## src/rtl/add_serial_ctrl.sv

```systemverilog
// Sequencer for the bit-serial adder: queues operand pairs, issues them,
// captures each sum and presents it on a valid/ready result port.
module add_serial_ctrl #(
    parameter int WIDTH   = 8,
    parameter int DEPTH   = 4,
    parameter int ADD_LAT = 9,
    parameter int CNT_W   = 4,
    localparam int AW     = $clog2(DEPTH),
    localparam int LW     = AW + 1
) (
    input  logic             clk,
    input  logic             rst_n,
    input  logic             in_valid,
    output logic             in_ready,
    input  logic [WIDTH-1:0] in_a,
    input  logic [WIDTH-1:0] in_b,
    output logic             add_en,
    output logic [WIDTH-1:0] add_a,
    output logic [WIDTH-1:0] add_b,
    input  logic [WIDTH-1:0] add_out,
    output logic             res_valid,
    input  logic             res_ready,
    output logic [WIDTH-1:0] res_data,
    output logic             busy,
    output logic [LW-1:0]    fifo_level
);

    typedef enum logic [1:0] {
        S_IDLE,
        S_RUN,
        S_REL
    } state_t;

    state_t state_q, state_d;

    logic [WIDTH-1:0] mem_a [DEPTH];
    logic [WIDTH-1:0] mem_b [DEPTH];
    logic [AW-1:0]    wr_ptr;
    logic [AW-1:0]    rd_ptr;
    logic [CNT_W-1:0] cnt_q, cnt_d;

    logic full;
    logic push;
    logic pop;
    logic capture;
    logic add_en_d;
    logic slot_free;
    logic at_lat;

    assign full      = (fifo_level == LW'(DEPTH));
    assign in_ready  = !full;
    assign push      = in_valid && !full;
    assign slot_free = !res_valid || res_ready;
    assign at_lat    = (cnt_q == CNT_W'(ADD_LAT));
    assign busy      = (state_q != S_IDLE);

    always_comb begin
        state_d  = state_q;
        cnt_d    = cnt_q;
        pop      = 1'b0;
        capture  = 1'b0;
        add_en_d = 1'b0;
        unique case (state_q)
            S_IDLE: begin
                if (fifo_level != '0) begin
                    pop      = 1'b1;
                    add_en_d = 1'b1;
                    cnt_d    = '0;
                    state_d  = S_RUN;
                end
            end
            S_RUN: begin
                // Count saturates at ADD_LAT while the result slot is busy.
                if (!at_lat) begin
                    cnt_d = cnt_q + 1'b1;
                end else if (slot_free) begin
                    capture  = 1'b1;
                    add_en_d = 1'b1;
                    state_d  = S_REL;
                end
            end
            S_REL: begin
                state_d = S_IDLE;
            end
            default: begin
                state_d = S_IDLE;
            end
        endcase
    end

    always_ff @(posedge clk or negedge rst_n) begin
        if (!rst_n) begin
            state_q <= S_IDLE;
            cnt_q   <= '0;
            add_en  <= 1'b0;
        end else begin
            state_q <= state_d;
            cnt_q   <= cnt_d;
            add_en  <= add_en_d;
        end
    end

    always_ff @(posedge clk or negedge rst_n) begin
        if (!rst_n) begin
            add_a <= '0;
            add_b <= '0;
        end else if (pop) begin
            add_a <= mem_a[rd_ptr];
            add_b <= mem_b[rd_ptr];
        end
    end

    always_ff @(posedge clk or negedge rst_n) begin
        if (!rst_n) begin
            res_valid <= 1'b0;
            res_data  <= '0;
        end else if (capture) begin
            res_valid <= 1'b1;
            res_data  <= add_out;
        end else if (res_ready) begin
            res_valid <= 1'b0;
        end
    end

    always_ff @(posedge clk) begin
        if (push) begin
            mem_a[wr_ptr] <= in_a;
            mem_b[wr_ptr] <= in_b;
        end
    end

    always_ff @(posedge clk or negedge rst_n) begin
        if (!rst_n) begin
            wr_ptr     <= '0;
            rd_ptr     <= '0;
            fifo_level <= '0;
        end else begin
            if (push) wr_ptr <= wr_ptr + 1'b1;
            if (pop)  rd_ptr <= rd_ptr + 1'b1;
            fifo_level <= fifo_level + LW'(push) - LW'(pop);
        end
    end

endmodule

```

## config.mk

```make
export PLATFORM = ihp-sg13g2
export DESIGN_NAME = add_serial_ctrl
export DESIGN_NICKNAME = d
export VERILOG_FILES = /design/src/rtl/add_serial_ctrl.sv
export SDC_FILE = /design/constraint.sdc
export NUM_CORES = 1
export LEC_CHECK = 0
export BUFFER_PORTS_ARGS = -buffer_cell sg13g2_buf_4
export CAP_MARGIN = 20
export CORE_AREA = 20 20 137 140
export DETAILED_ROUTE_END_ITERATION = 7
export DIE_AREA = 0 0 157 160
export HOLD_SLACK_MARGIN = 0.03
export PLACE_DENSITY = 0.94
export SYNTH_ARGS = -nofsm -noshare
export SYNTH_HDL_FRONTEND = slang
export SYNTH_SLANG_ARGS = --single-unit
export TNS_END_PERCENT = 30
```

## constraint.sdc

```tcl
create_clock -name clk -period 1.7 [get_ports clk]
set_clock_uncertainty 0.05 [all_clocks]
set_input_delay 0 -clock clk [delete_from_list [all_inputs] [get_ports clk]]
set_output_delay 0 -clock clk [all_outputs]
set_load 0.02 [all_outputs]
```

# After elaboration in Yosys (flattened, before gate mapping)
# Memories as Yosys holds them, arrays and structs flattened. A register that Yosys moved wholly into a read port is not among the register bits.
# Cells that the tools add are included.
# Widths: inputs -> output; s select.
classes:
  eq_ne: 7
  reduce_logical: 13
  addsub: 5
  mux: 17
  n_shift: 0
  n_mul: 0
  div: 0
  magnitude_cmp: 0
  bitwise: 0
op_table:
  columns: ["op", "count"]
  rows:
  - ["$mux 1", 9]
  - ["$mux 4", 2]
  - ["$ne 2x2->1 const B", 4]
  - ["$pmux 4 s2", 1]
  - ["$mux 2", 3]
  - ["$reduce_and 3->1", 2]
  - ["$reduce_bool 2->1", 3]
  - ["$add 2x1->2 const B", 2]
  - ["$add 4x1->4 const B", 1]
  - ["$eq 4x4->1 const B", 1]
  - ["$logic_not 1->1", 4]
  - ["$pmux 2 s2", 1]
  - ["$add 3x1->3", 1]
  - ["$eq 3x3->1 const B", 1]
  - ["$reduce_bool 3->1", 1]
  - ["$sub 3x1->3", 1]
  - ["$eq 2x1->1 const B", 1]
  - ["$logic_not 2->1", 1]
  - ["$pmux 1 s2", 1]
  - ["$logic_and 1x1->1", 1]
  - ["$logic_or 1x1->1", 1]
totals:
  reg_bits: 23
  latch_bits: 0
  output_inout_bits: 31
  n_memories: 2
  in_bits: 28
  ramBits: 64
  mem_bits_ro: 0
memory_table:
  columns: ["memory", "depth", "width", "rd", "rd_clocked_by_memory_dff", "wr", "line_no", "rtl"]
  rows:
  - ["mem_a", 4, 8, 1, 1, 1, "36", "logic [WIDTH-1:0] mem_a [DEPTH];"]
  - ["mem_b", 4, 8, 1, 1, 1, "37", "logic [WIDTH-1:0] mem_b [DEPTH];"]

# Longest topological paths before layout
# Gate-level depths: netlist of run 1.
logic_depth:
  word_depth: 6
  ltp_mapped: 6
  depth_no_buf: 5

# Least setup slack after synthesis of run 1
# Ideal clock, no wire load.
synth_timing:
  path_type: "register to register"
  startpoint: "register fifo_level[0]"
  endpoint: "memory mem_a[3][0]"
  slack_ns: 0.555
  period_less_slack_ns: 1.145
  stages_incl_launch_ff: 7
  path_buffers: 2
  arrival_time_ns: 0.973
  setup_ns: 0.122
  required_time_ns: 1.528
  path_cell_list: "dfrbpq_1 -> nor2_2 -> a21oi_2 -> and3_1 -> buf_8 -> buf_8 -> mux2_1"
synth_between:
  elab_chain_len: 5
synth_rtl:
  columns: ["element", "line_no", "rtl"]
  rows:
  - ["from (decl)", "25", "output logic [LW-1:0] fifo_level"]
  - ["from (signal assigned)", "140", "fifo_level <= fifo_level + LW'(push) - LW'(pop);"]
  - ["$eq 3x3->1", "50", "assign full = (fifo_level == LW'(DEPTH));"]
  - ["$logic_not 1->1", "52", "assign push = in_valid && !full;"]
  - ["$logic_and 1x1->1", "52", null]
  - ["$mux 1", "126", "if (push) begin"]
  - ["$mux 1 (not written as such)", "127", "mem_a[wr_ptr] <= in_a;"]
  - ["to (decl)", "36", null]
# No other way between the ends.

# Worst setup path in the final report of run 1
# Ends and elaborated chain as after synthesis.

==> results.ini, run 1 <==
[setup_path]
r2r_cells=5
cp_slowest_cell=dfrbpq_1
cp.buffers_inverters=1
path_cells=nor2_2, a21oi_2, and3_1, buf_2, mux2_1
cpPeakStageDelay_ns=0.26
cpLargestDelayFamily=simple AND/OR/NAND/NOR gates
worst-path-max-fanout=8
cp-start-kind=register
end_kind=register
required_ns=1.87
crit_type=reg2reg
r2r_slack_ns=0.36
r2r-start=fifo_level[0]
worst_ep_arrival_time_ns=1.52
worstReg2RegEnd=mem_a[3][0]

[global_route]
grt_max_degree=17
grt_pass1_vias=2955
antenna_found_initial=0
overflow=0
grt_pass1_wl_um=21160
grt_use_total_pct=7.525

[logic_synthesis]
synth_ff_type=dfrbpq_1
syn_area_per_cell_um2=28.73
synth.cell_area_mm2=0.008130
synthCells=283
yosysSeqAreaShare_pct=62.06
yosysWarnings=1
ys_ff_latch=103
ys_types=31

[run_status]
status=finished with violations
violations=fanout limit

[floorplanning]
dieArea_mm2=0.02512
core_mm2=0.01367
die_w_um=157
start_util_pct=59.48
fp-row-count=31
n_tap_cell=0
die_y_um=160
pin_count=59

[cts]
clk_latency_ns=0.34
htree_levels=4
cts_tree=done
cts.clk_slew.worst_paths_ns=0.04
cts_buffer_depth=2
numCtsBuffers=17
cts.sinks=103
postCtsSetupBuffers=0
cts_root_buf=buf_4

[timing]
rsz0062_at_grt=false
finalCritPeriodShare_pct=79.08
tns_ns=0
relSlewSlack_pct=89.24
fin_crit_ns=1.344
drv_fanout=1
setup_viol=0
timing.final.max_slew_violations=0
fmax_mhz=743.8
tightest_slew_ns=0.2698
setup_ws_ns=0.3556
hold_violations=0

[placed_design]
place_hpwl_um=9801
place_ws_ns=0.3735
dp.cells=415
place.gp.congestion=0.4853
dpl_cell_area_mm2=0.009362
portBuffers=58

[routing]
via_per_inst=5.774
drtIter0Drc=86
drtPass1Iterations=4
drt_wl_total_um=13370
num_vias=2702
drc=0
ant_nets=0
wl_per_cell_um=28.57

[power_and_ir_drop]
power.leakage_nw=311.7
power.density_mw_per_mm2=926.2
ir_drop_uv=8703

[final_layout]
mostFrequentLayoutCell=dfrbpq_1
fin_cells=468
mostFrequentLayoutCells=dfrbpq_1 (103), mux2_1 (89), tiehi (64), buf_4 (59), dlygate4sd3_1 (27)
design_area_mm2=0.01024
antennaDiodeCount=0
drive_gt1_share_pct=18.16
post-route-util_pct=74.95
syn_to_final_growth_pct=26.00
fin_nets=489

[flow_run]
maxCapViolCount=0

[worst_hold_path]
hp-class=in2async

==> logic make-up after synthesis <==
family / after synthesis / share of synthesized area (%)
buffers and inverters: 20 / 3.548
other: 1 / 0.08927
AOI/OAI and AO/OA: 13 / 1.718
DFF: 103 / 62.06
xor gates and xnor gates: 5 / 0.8927
and+or+nand+nor: 36 / 4.329
muxes: 105 / 27.36
==> metrics by stage <==
step / power [mW] / hold WS [ns]
after global routing: 9.875 / 0.1651
after CTS: 9.517 / 0.1778
final: 9.489 / 0.1891
after floorplan: 7.348 / 0.04701
after detailed placement: 8.163 / 0.1491
after global placement: 8.025 / 0.1482
==> power by group <==
group / switching (mW) / internal (mW)
sequential: 0.517 / 4.93
clock: 0.580 / 0.727
combinational: 1.02 / 1.71
total: 2.12 / 7.37
==> sequential cells by signal, summed over array words and instances, names as in the netlist <==
register    flops
mem_a          32
mem_b          32
add_a           8
add_b           8
res_data        8
cnt_q           4
fifo_level      3
rd_ptr          2
state_q         2
wr_ptr          2
add_en          1
res_valid       1
==> repair_timing <==
| item | 4_1_cts | 5_1_grt |
|---|---|---|
| resized for setup | 0 | 0 |
| endpoints found under the hold margin | 88 | 0 |
| setup endpoints to repair | 0 | 0 |
| hold buffers | 27 | 0 |
==> area by class of cell <==
type,instances,area (µm²)
Fill cell,471,3424
Inverter,6,34.47
Multi-Input combinational cell,159,2789
Timing Repair Buffer,110,1470
Clock buffer,17,391.9
Clock inverter,9,48.99
Sequential cell,103,5046
Tie cell,64,464.5
==> worst reg2reg max path: cells and delay by family (launching register included) <==
| kind | cells | stage delay [ns] |
|---|---|---|
| compound gates | 1 | 0.17 |
| flops | 1 | 0.26 |
| buf+inv | 1 | 0.20 |
| mux | 1 | 0.21 |
| simple gates | 2 | 0.33 |
==> worst max path at each step <==
stage	from	endpoint	slack, ns	cells past startpoint
2_1_floorplan	fifo_level[0]	mem_a[3][0]	0.56	6
3_3_place_gp	fifo_level[0]	mem_b[3][7]	0.47	5
3_5_place_dp	state_q[1]	rd_ptr[1]	0.37	6
4_1_cts	state_q[1]	rd_ptr[1]	0.35	6
5_1_grt	state_q[1]	rd_ptr[1]	0.23	6
6_report	fifo_level[0]	mem_a[3][0]	0.36	5
==> cells in the mapped netlist, types with 3 or more instances <==
library cell	count	area [µm²]
a21oi_1	3	27.22
inv_1	5	27.22
nand3b_1	3	38.10
buf_8	7	165.1
mux4_1	16	609.6
dfrbpq_1	103	5046
nor3_1	4	36.29
nand2_1	7	50.80
buf_4	5	72.58
nor2_1	4	29.03
o21ai_1	6	54.43
mux2_1	89	1615
xnor2_1	3	43.55
nand2b_1	4	36.29
==> per-layer routing <==
layer	vias to the layer above	routed length (µm)	global-route usage (%)
Metal5	-	0	0
Metal4	0	198	0.05373
Metal3	32	5593	11.29
Metal2	1244	7579	19.61
Metal1	1426	-	-
Power figures use the tool's default switching activity.
==> run 2, diff against run 1 <==
--- a/config.mk
+++ b/config.mk
@@ -7,11 +7,11 @@
 export LEC_CHECK = 0
 export BUFFER_PORTS_ARGS = -buffer_cell sg13g2_buf_4
 export CAP_MARGIN = 20
-export CORE_AREA = 20 20 137 140
+export CORE_AREA = 20 20 141 144
 export DETAILED_ROUTE_END_ITERATION = 7
-export DIE_AREA = 0 0 157 160
+export DIE_AREA = 0 0 161 164
 export HOLD_SLACK_MARGIN = 0.03
-export PLACE_DENSITY = 0.94
+export PLACE_DENSITY = 0.89
 export SYNTH_ARGS = -nofsm -noshare
 export SYNTH_HDL_FRONTEND = slang
 export SYNTH_SLANG_ARGS = --single-unit
==> constraint.sdc (replaced) <==
create_clock -name clk -period 1.3 [get_ports clk]
set_clock_uncertainty 0.05 [all_clocks]
set_input_delay 0 -clock clk [delete_from_list [all_inputs] [get_ports clk]]
set_output_delay 0 -clock clk [all_outputs]
set_load 0.02 [all_outputs]
==> results.ini, run 2 (synthesized netlist as in run 1, its figures left out) <==
[setup_path]
startpoint=fifo_level[1]
endpoint=mem_a[3][7]
r2r-start=fifo_level[1]
worst-path-max-fanout=8
r2r_cells=5
worst_ep_arrival_time_ns=1.40
end_kind=register
crit_type=reg2reg
cp-start-kind=register
worstReg2RegEnd=mem_a[3][7]
r2r_slack_ns=0.07
required_ns=1.47

[global_route]
antenna_found_initial=0
grt_pass1_vias=2980
grt_max_degree=17
use_metal2_pct=18.13
grt_pass1_wl_um=20470
grt_use_total_pct=6.976
use_metal4_pct=0
grt.busiest_layer=Metal2
overflow=0
use_metal3_pct=10.74

[placed_design]
place.gp.congestion=0.5217
portBuffers=58
place_hpwl_um=9966

[cts]
cts_buffer_depth=2
cts_root_buf=buf_4
htree_levels=4
cts_tree=done
clk_latency_ns=0.34
numCtsBuffers=17
cts.sinks=103
cts.clk_slew.worst_paths_ns=0.04

[timing]
relSlewSlack_pct=89.26
fin_crit_ns=1.234
hold_violations=0
setup_viol=0
timing.final.max_slew_violations=0
finalCritPeriodShare_pct=94.89
fmax_mhz=810.6
tightest_slew_ns=0.2692
tns_ns=0
drv_fanout=1
rsz0062_at_grt=false

[floorplanning]
die_y_um=164
pin_count=59
die_w_um=161
start_util_pct=55.79
dieArea_mm2=0.02640
core_mm2=0.01457
fp-row-count=32
n_tap_cell=0

[routing]
drt_wl_total_um=13030
drc=0
via_per_inst=5.746
wl_per_cell_um=27.60
num_vias=2712
drtIter0Drc=103
ant_nets=0
drtPass1Iterations=4

[worst_hold_path]
hp-class=in2reg

[final_layout]
antennaDiodeCount=0
syn_to_final_growth_pct=27.49
reg.largest.list=mem_a x32, mem_b x32
mostFrequentLayoutCells=dfrbpq_1 (103), mux2_1 (89), buf_4 (64), tiehi (64), dlygate4sd3_1 (27)
multi_input_area_mm2=0.002789
seqCellArea_mm2=0.005046
drive_gt1_share_pct=20.55
fin_nets=493
mostFrequentLayoutCell=dfrbpq_1
fillers=567

[power_and_ir_drop]
p_int_mw=9.744
seq_power_share_pct=56.9
p_clk_share_pct=13.6
power.leakage_nw=357.2
power_mw=12.52
ir_drop_uv=12850
swShare_pct=22.14
power.density_mw_per_mm2=1207
p_switching_mw=2.771
p_comb_share_pct=29.5

[flow_run]
maxCapViolCount=0

[run_status]
violations=fanout limit
status=finished with violations

## run 2: cell types whose count changed in the layout (fill, tap and decap cells not counted)
| cell | before | now |
|---|---|---|
| buf_8 | 16 | 19 |
| buf_2 | 3 | 7 |
| buf_4 | 59 | 64 |
| buf_1 | 22 | 14 |
## run 2: power groups by stage
stage               Combinational [mW]  Clock [mW]  Sequential (mW)
floorplan                         2.47           0             7.14
global placement                  3.51           0             7.09
detailed placement                3.64           0             7.18
CTS                               3.70        1.73             7.14
global route                      3.95        1.84             7.26
finish                            3.70        1.70             7.12
## run 2: cell type report
class,instances,area share [%]
Clock buffer,17,3.781
Clock inverter,9,0.4726
Inverter,6,0.3326
Multi-Input combinational cell,159,26.90
Sequential cell,103,48.68
Tie cell,64,4.481
Timing Repair Buffer,114,15.35
## run 2: how the worst min path moves through the flow
| stage | startpoint | endpoint | slack, ns | cells after the start |
|---|---|---|---|---|
| 2_1_floorplan | rst_n | add_a[0] | 0.05 | 0 |
| 3_3_place_gp | add_out[4] | res_data[4] | 0.15 | 2 |
| 3_5_place_dp | add_out[2] | res_data[2] | 0.14 | 2 |
| 4_1_cts | in_a[5] | mem_a[0][5] | 0.18 | 3 |
| 5_1_grt | in_a[2] | mem_a[3][2] | 0.17 | 3 |
| 6_report | add_out[0] | res_data[0] | 0.19 | 3 |
## run 2: metal layers
layer   share of wire (%)  wire length [µm]
Metal5                  0                 0
Metal4                1.2               153
Metal2                 55              7173
Metal3                 44              5700
## run 2: critical path, cell delays in order, from the launching register on
cell and delay [ns]:
dfrbpq_1 0.25, nor2_2 0.10, a21oi_2 0.16, and3_1 0.21, buf_4 0.17, mux2_1 0.18
## run 2: through the flow
stage | std cells | worst slack, ns | area, µm² | hold slack (ns) | utilization [%]
CTS | 470 | 0.01215 | 10320 | 0.1754 | 70.84
global route | 472 | 0.0005733 | 10370 | 0.1673 | 71.13
detailed placement | 417 | 0.03764 | 9442 | 0.1448 | 64.79
floorplan | 346 | 0.1553 | 8588 | 0.04701 | -
global placement | 417 | 0.1151 | 9442 | 0.1488 | 64.79
finish | 472 | 0.06642 | 10370 | 0.1923 | 71.13
## run 2: timing repair
| item | in CTS | in global routing |
|---|---|---|
| gates resized for setup | 0 | 7 |
| hold endpoints to repair | 95 | 0 |
| hold buffers | 27 | 0 |
| setup buffers | 0 | 2 |
| setup endpoints to repair | 0 | 44 |
==> run 3, diff against run 2 <==
--- a/config.mk
+++ b/config.mk
@@ -7,11 +7,11 @@
 export LEC_CHECK = 0
 export BUFFER_PORTS_ARGS = -buffer_cell sg13g2_buf_4
 export CAP_MARGIN = 20
-export CORE_AREA = 20 20 141 144
+export CORE_AREA = 20 20 143 146
 export DETAILED_ROUTE_END_ITERATION = 7
-export DIE_AREA = 0 0 161 164
+export DIE_AREA = 0 0 163 166
 export HOLD_SLACK_MARGIN = 0.03
-export PLACE_DENSITY = 0.89
+export PLACE_DENSITY = 0.87
 export SYNTH_ARGS = -nofsm -noshare
 export SYNTH_HDL_FRONTEND = slang
 export SYNTH_SLANG_ARGS = --single-unit
==> constraint.sdc (replaced) <==
create_clock -name clk -period 1.5 [get_ports clk]
set_clock_uncertainty 0.05 [all_clocks]
set_input_delay 0 -clock clk [delete_from_list [all_inputs] [get_ports clk]]
set_output_delay 0 -clock clk [all_outputs]
set_load 0.02 [all_outputs]
==> results.ini, run 3 (synthesized netlist as in run 1, its figures left out) <==
[run_status]
status=finished with violations
violations=fanout limit

[final_layout]
fillers=594
reg.largest.list=mem_a x32, mem_b x32
seqCellArea_mm2=0.005046
multi_input_area_mm2=0.002789
antennaDiodeCount=0
syn_to_final_growth_pct=26.36
mostFrequentLayoutCell=dfrbpq_1
drive_gt1_share_pct=18.51
design_area_mm2=0.01027
fin_cells=470
fin_nets=491
mostFrequentLayoutCells=dfrbpq_1 (103), mux2_1 (89), tiehi (64), buf_4 (61), dlygate4sd3_1 (27)
post-route-util_pct=69.39

[setup_path]
crit_type=reg2reg
cp_slowest_cell=and3_1
cp.buffers_inverters=1
path_cells=nor2_2, a21oi_2, and3_1, buf_2, mux2_1
worstReg2RegEnd=mem_b[3][4]
required_ns=1.67
end_kind=register
startpoint=fifo_level[0]
r2r_cells=5
r2r_slack_ns=0.19
r2r-start=fifo_level[0]
cp-start-kind=register
cpLargestDelayFamily=simple AND/OR/NAND/NOR gates
worst-path-max-fanout=7
worst_ep_arrival_time_ns=1.48
cpPeakStageDelay_ns=0.27

[routing]
ant_nets=0
wl_metal4_um=182
via_per_inst=5.681
wl_metal3_um=5532
drc=0
wl_per_cell_um=26.50
num_vias=2670
drtPass1Iterations=4
drtIter0Drc=98
wl_metal2_um=6743
drt_wl_total_um=12460

[cts]
cts.sinks=103
cts_root_buf=buf_4
cts_tree=done
htree_levels=4
numCtsBuffers=17
clk_latency_ns=0.34
cts.clk_slew.worst_paths_ns=0.04
cts_buffer_depth=2
postCtsSetupBuffers=0

[placed_design]
dpl_cell_area_mm2=0.009391
place.gp.congestion=0.4889
place_hpwl_um=9652
dp.cells=417
place_ws_ns=0.1742
portBuffers=58

[timing]
rsz0062_at_grt=false
finalCritPeriodShare_pct=87.64
tightest_slew_ns=0.2849
hold_violations=0
relSlewSlack_pct=88.64
fmax_mhz=760.7
timing.final.max_slew_violations=0
setup_ws_ns=0.1855
holdWs_ns=0.1911
fin_crit_ns=1.315
setup_viol=0
tns_ns=0
drv_fanout=1

[global_route]
grt_pass1_wl_um=19580
overflow=0
grt_pass1_vias=2948
antenna_found_initial=0
grt_use_total_pct=6.363
grt_max_degree=17

[power_and_ir_drop]
power_mw=10.70
power.density_mw_per_mm2=1041
ir_drop_uv=14340
power.leakage_nw=372.8

[floorplanning]
die_y_um=166
die_w_um=163
pin_count=59
dieArea_mm2=0.02706
core_mm2=0.01481
start_util_pct=54.91
n_tap_cell=0
fp-row-count=32

[worst_hold_path]
holdCritStartpoint=add_out[3]
hold_path_end=res_data[3]
hold_depth=3
hp-class=in2reg

[flow_run]
maxCapViolCount=0

## run 3: cell type report
| class | count | share of cell area [%] |
|---|---|---|
| Sequential cell | 103 | 49.12 |
| Multi-Input combinational cell | 159 | 27.15 |
| Timing Repair Buffer | 112 | 14.59 |
| Tie cell | 64 | 4.521 |
| Clock buffer | 17 | 3.815 |
| Clock inverter | 9 | 0.4769 |
| Inverter | 6 | 0.3356 |
## run 3: per-layer routing
layer / part of all wire (%) / up-vias / GRT usage [%]
Metal3: 44 / 29 / 9.959
Metal5: 0 / - / 0
Metal4: 1.5 / 0 / 0.03293
Metal1: - / 1438 / -
Metal2: 54 / 1203 / 16.10
## run 3: worst max path at each step
stage	to	cells past startpoint
final	mem_b[3][4]	5
after global routing	mem_b[0][3]	5
after CTS	mem_b[3][6]	5
after detailed placement	mem_a[3][0]	5
after global placement	mem_b[3][4]	5
after floorplan	mem_a[3][0]	6
## run 3: power by group
part / total, mW / internal [mW] / switching [mW]
logic: 3.07 / 1.95 / 1.12
clock network: 1.46 / 0.823 / 0.637
registers: 6.17 / 5.59 / 0.578
total: 10.7 / 8.37 / 2.33
## run 3: timing repair
action                    CTS  global route
hold endpoints to repair   90             0
hold buffers               27             0
resized for setup           0             0
## run 3: worst min-delay path, cell delays in order
cell	delay (ns)
dlygate4sd3_1	0.36
buf_4	0.08
mux2_1	0.10
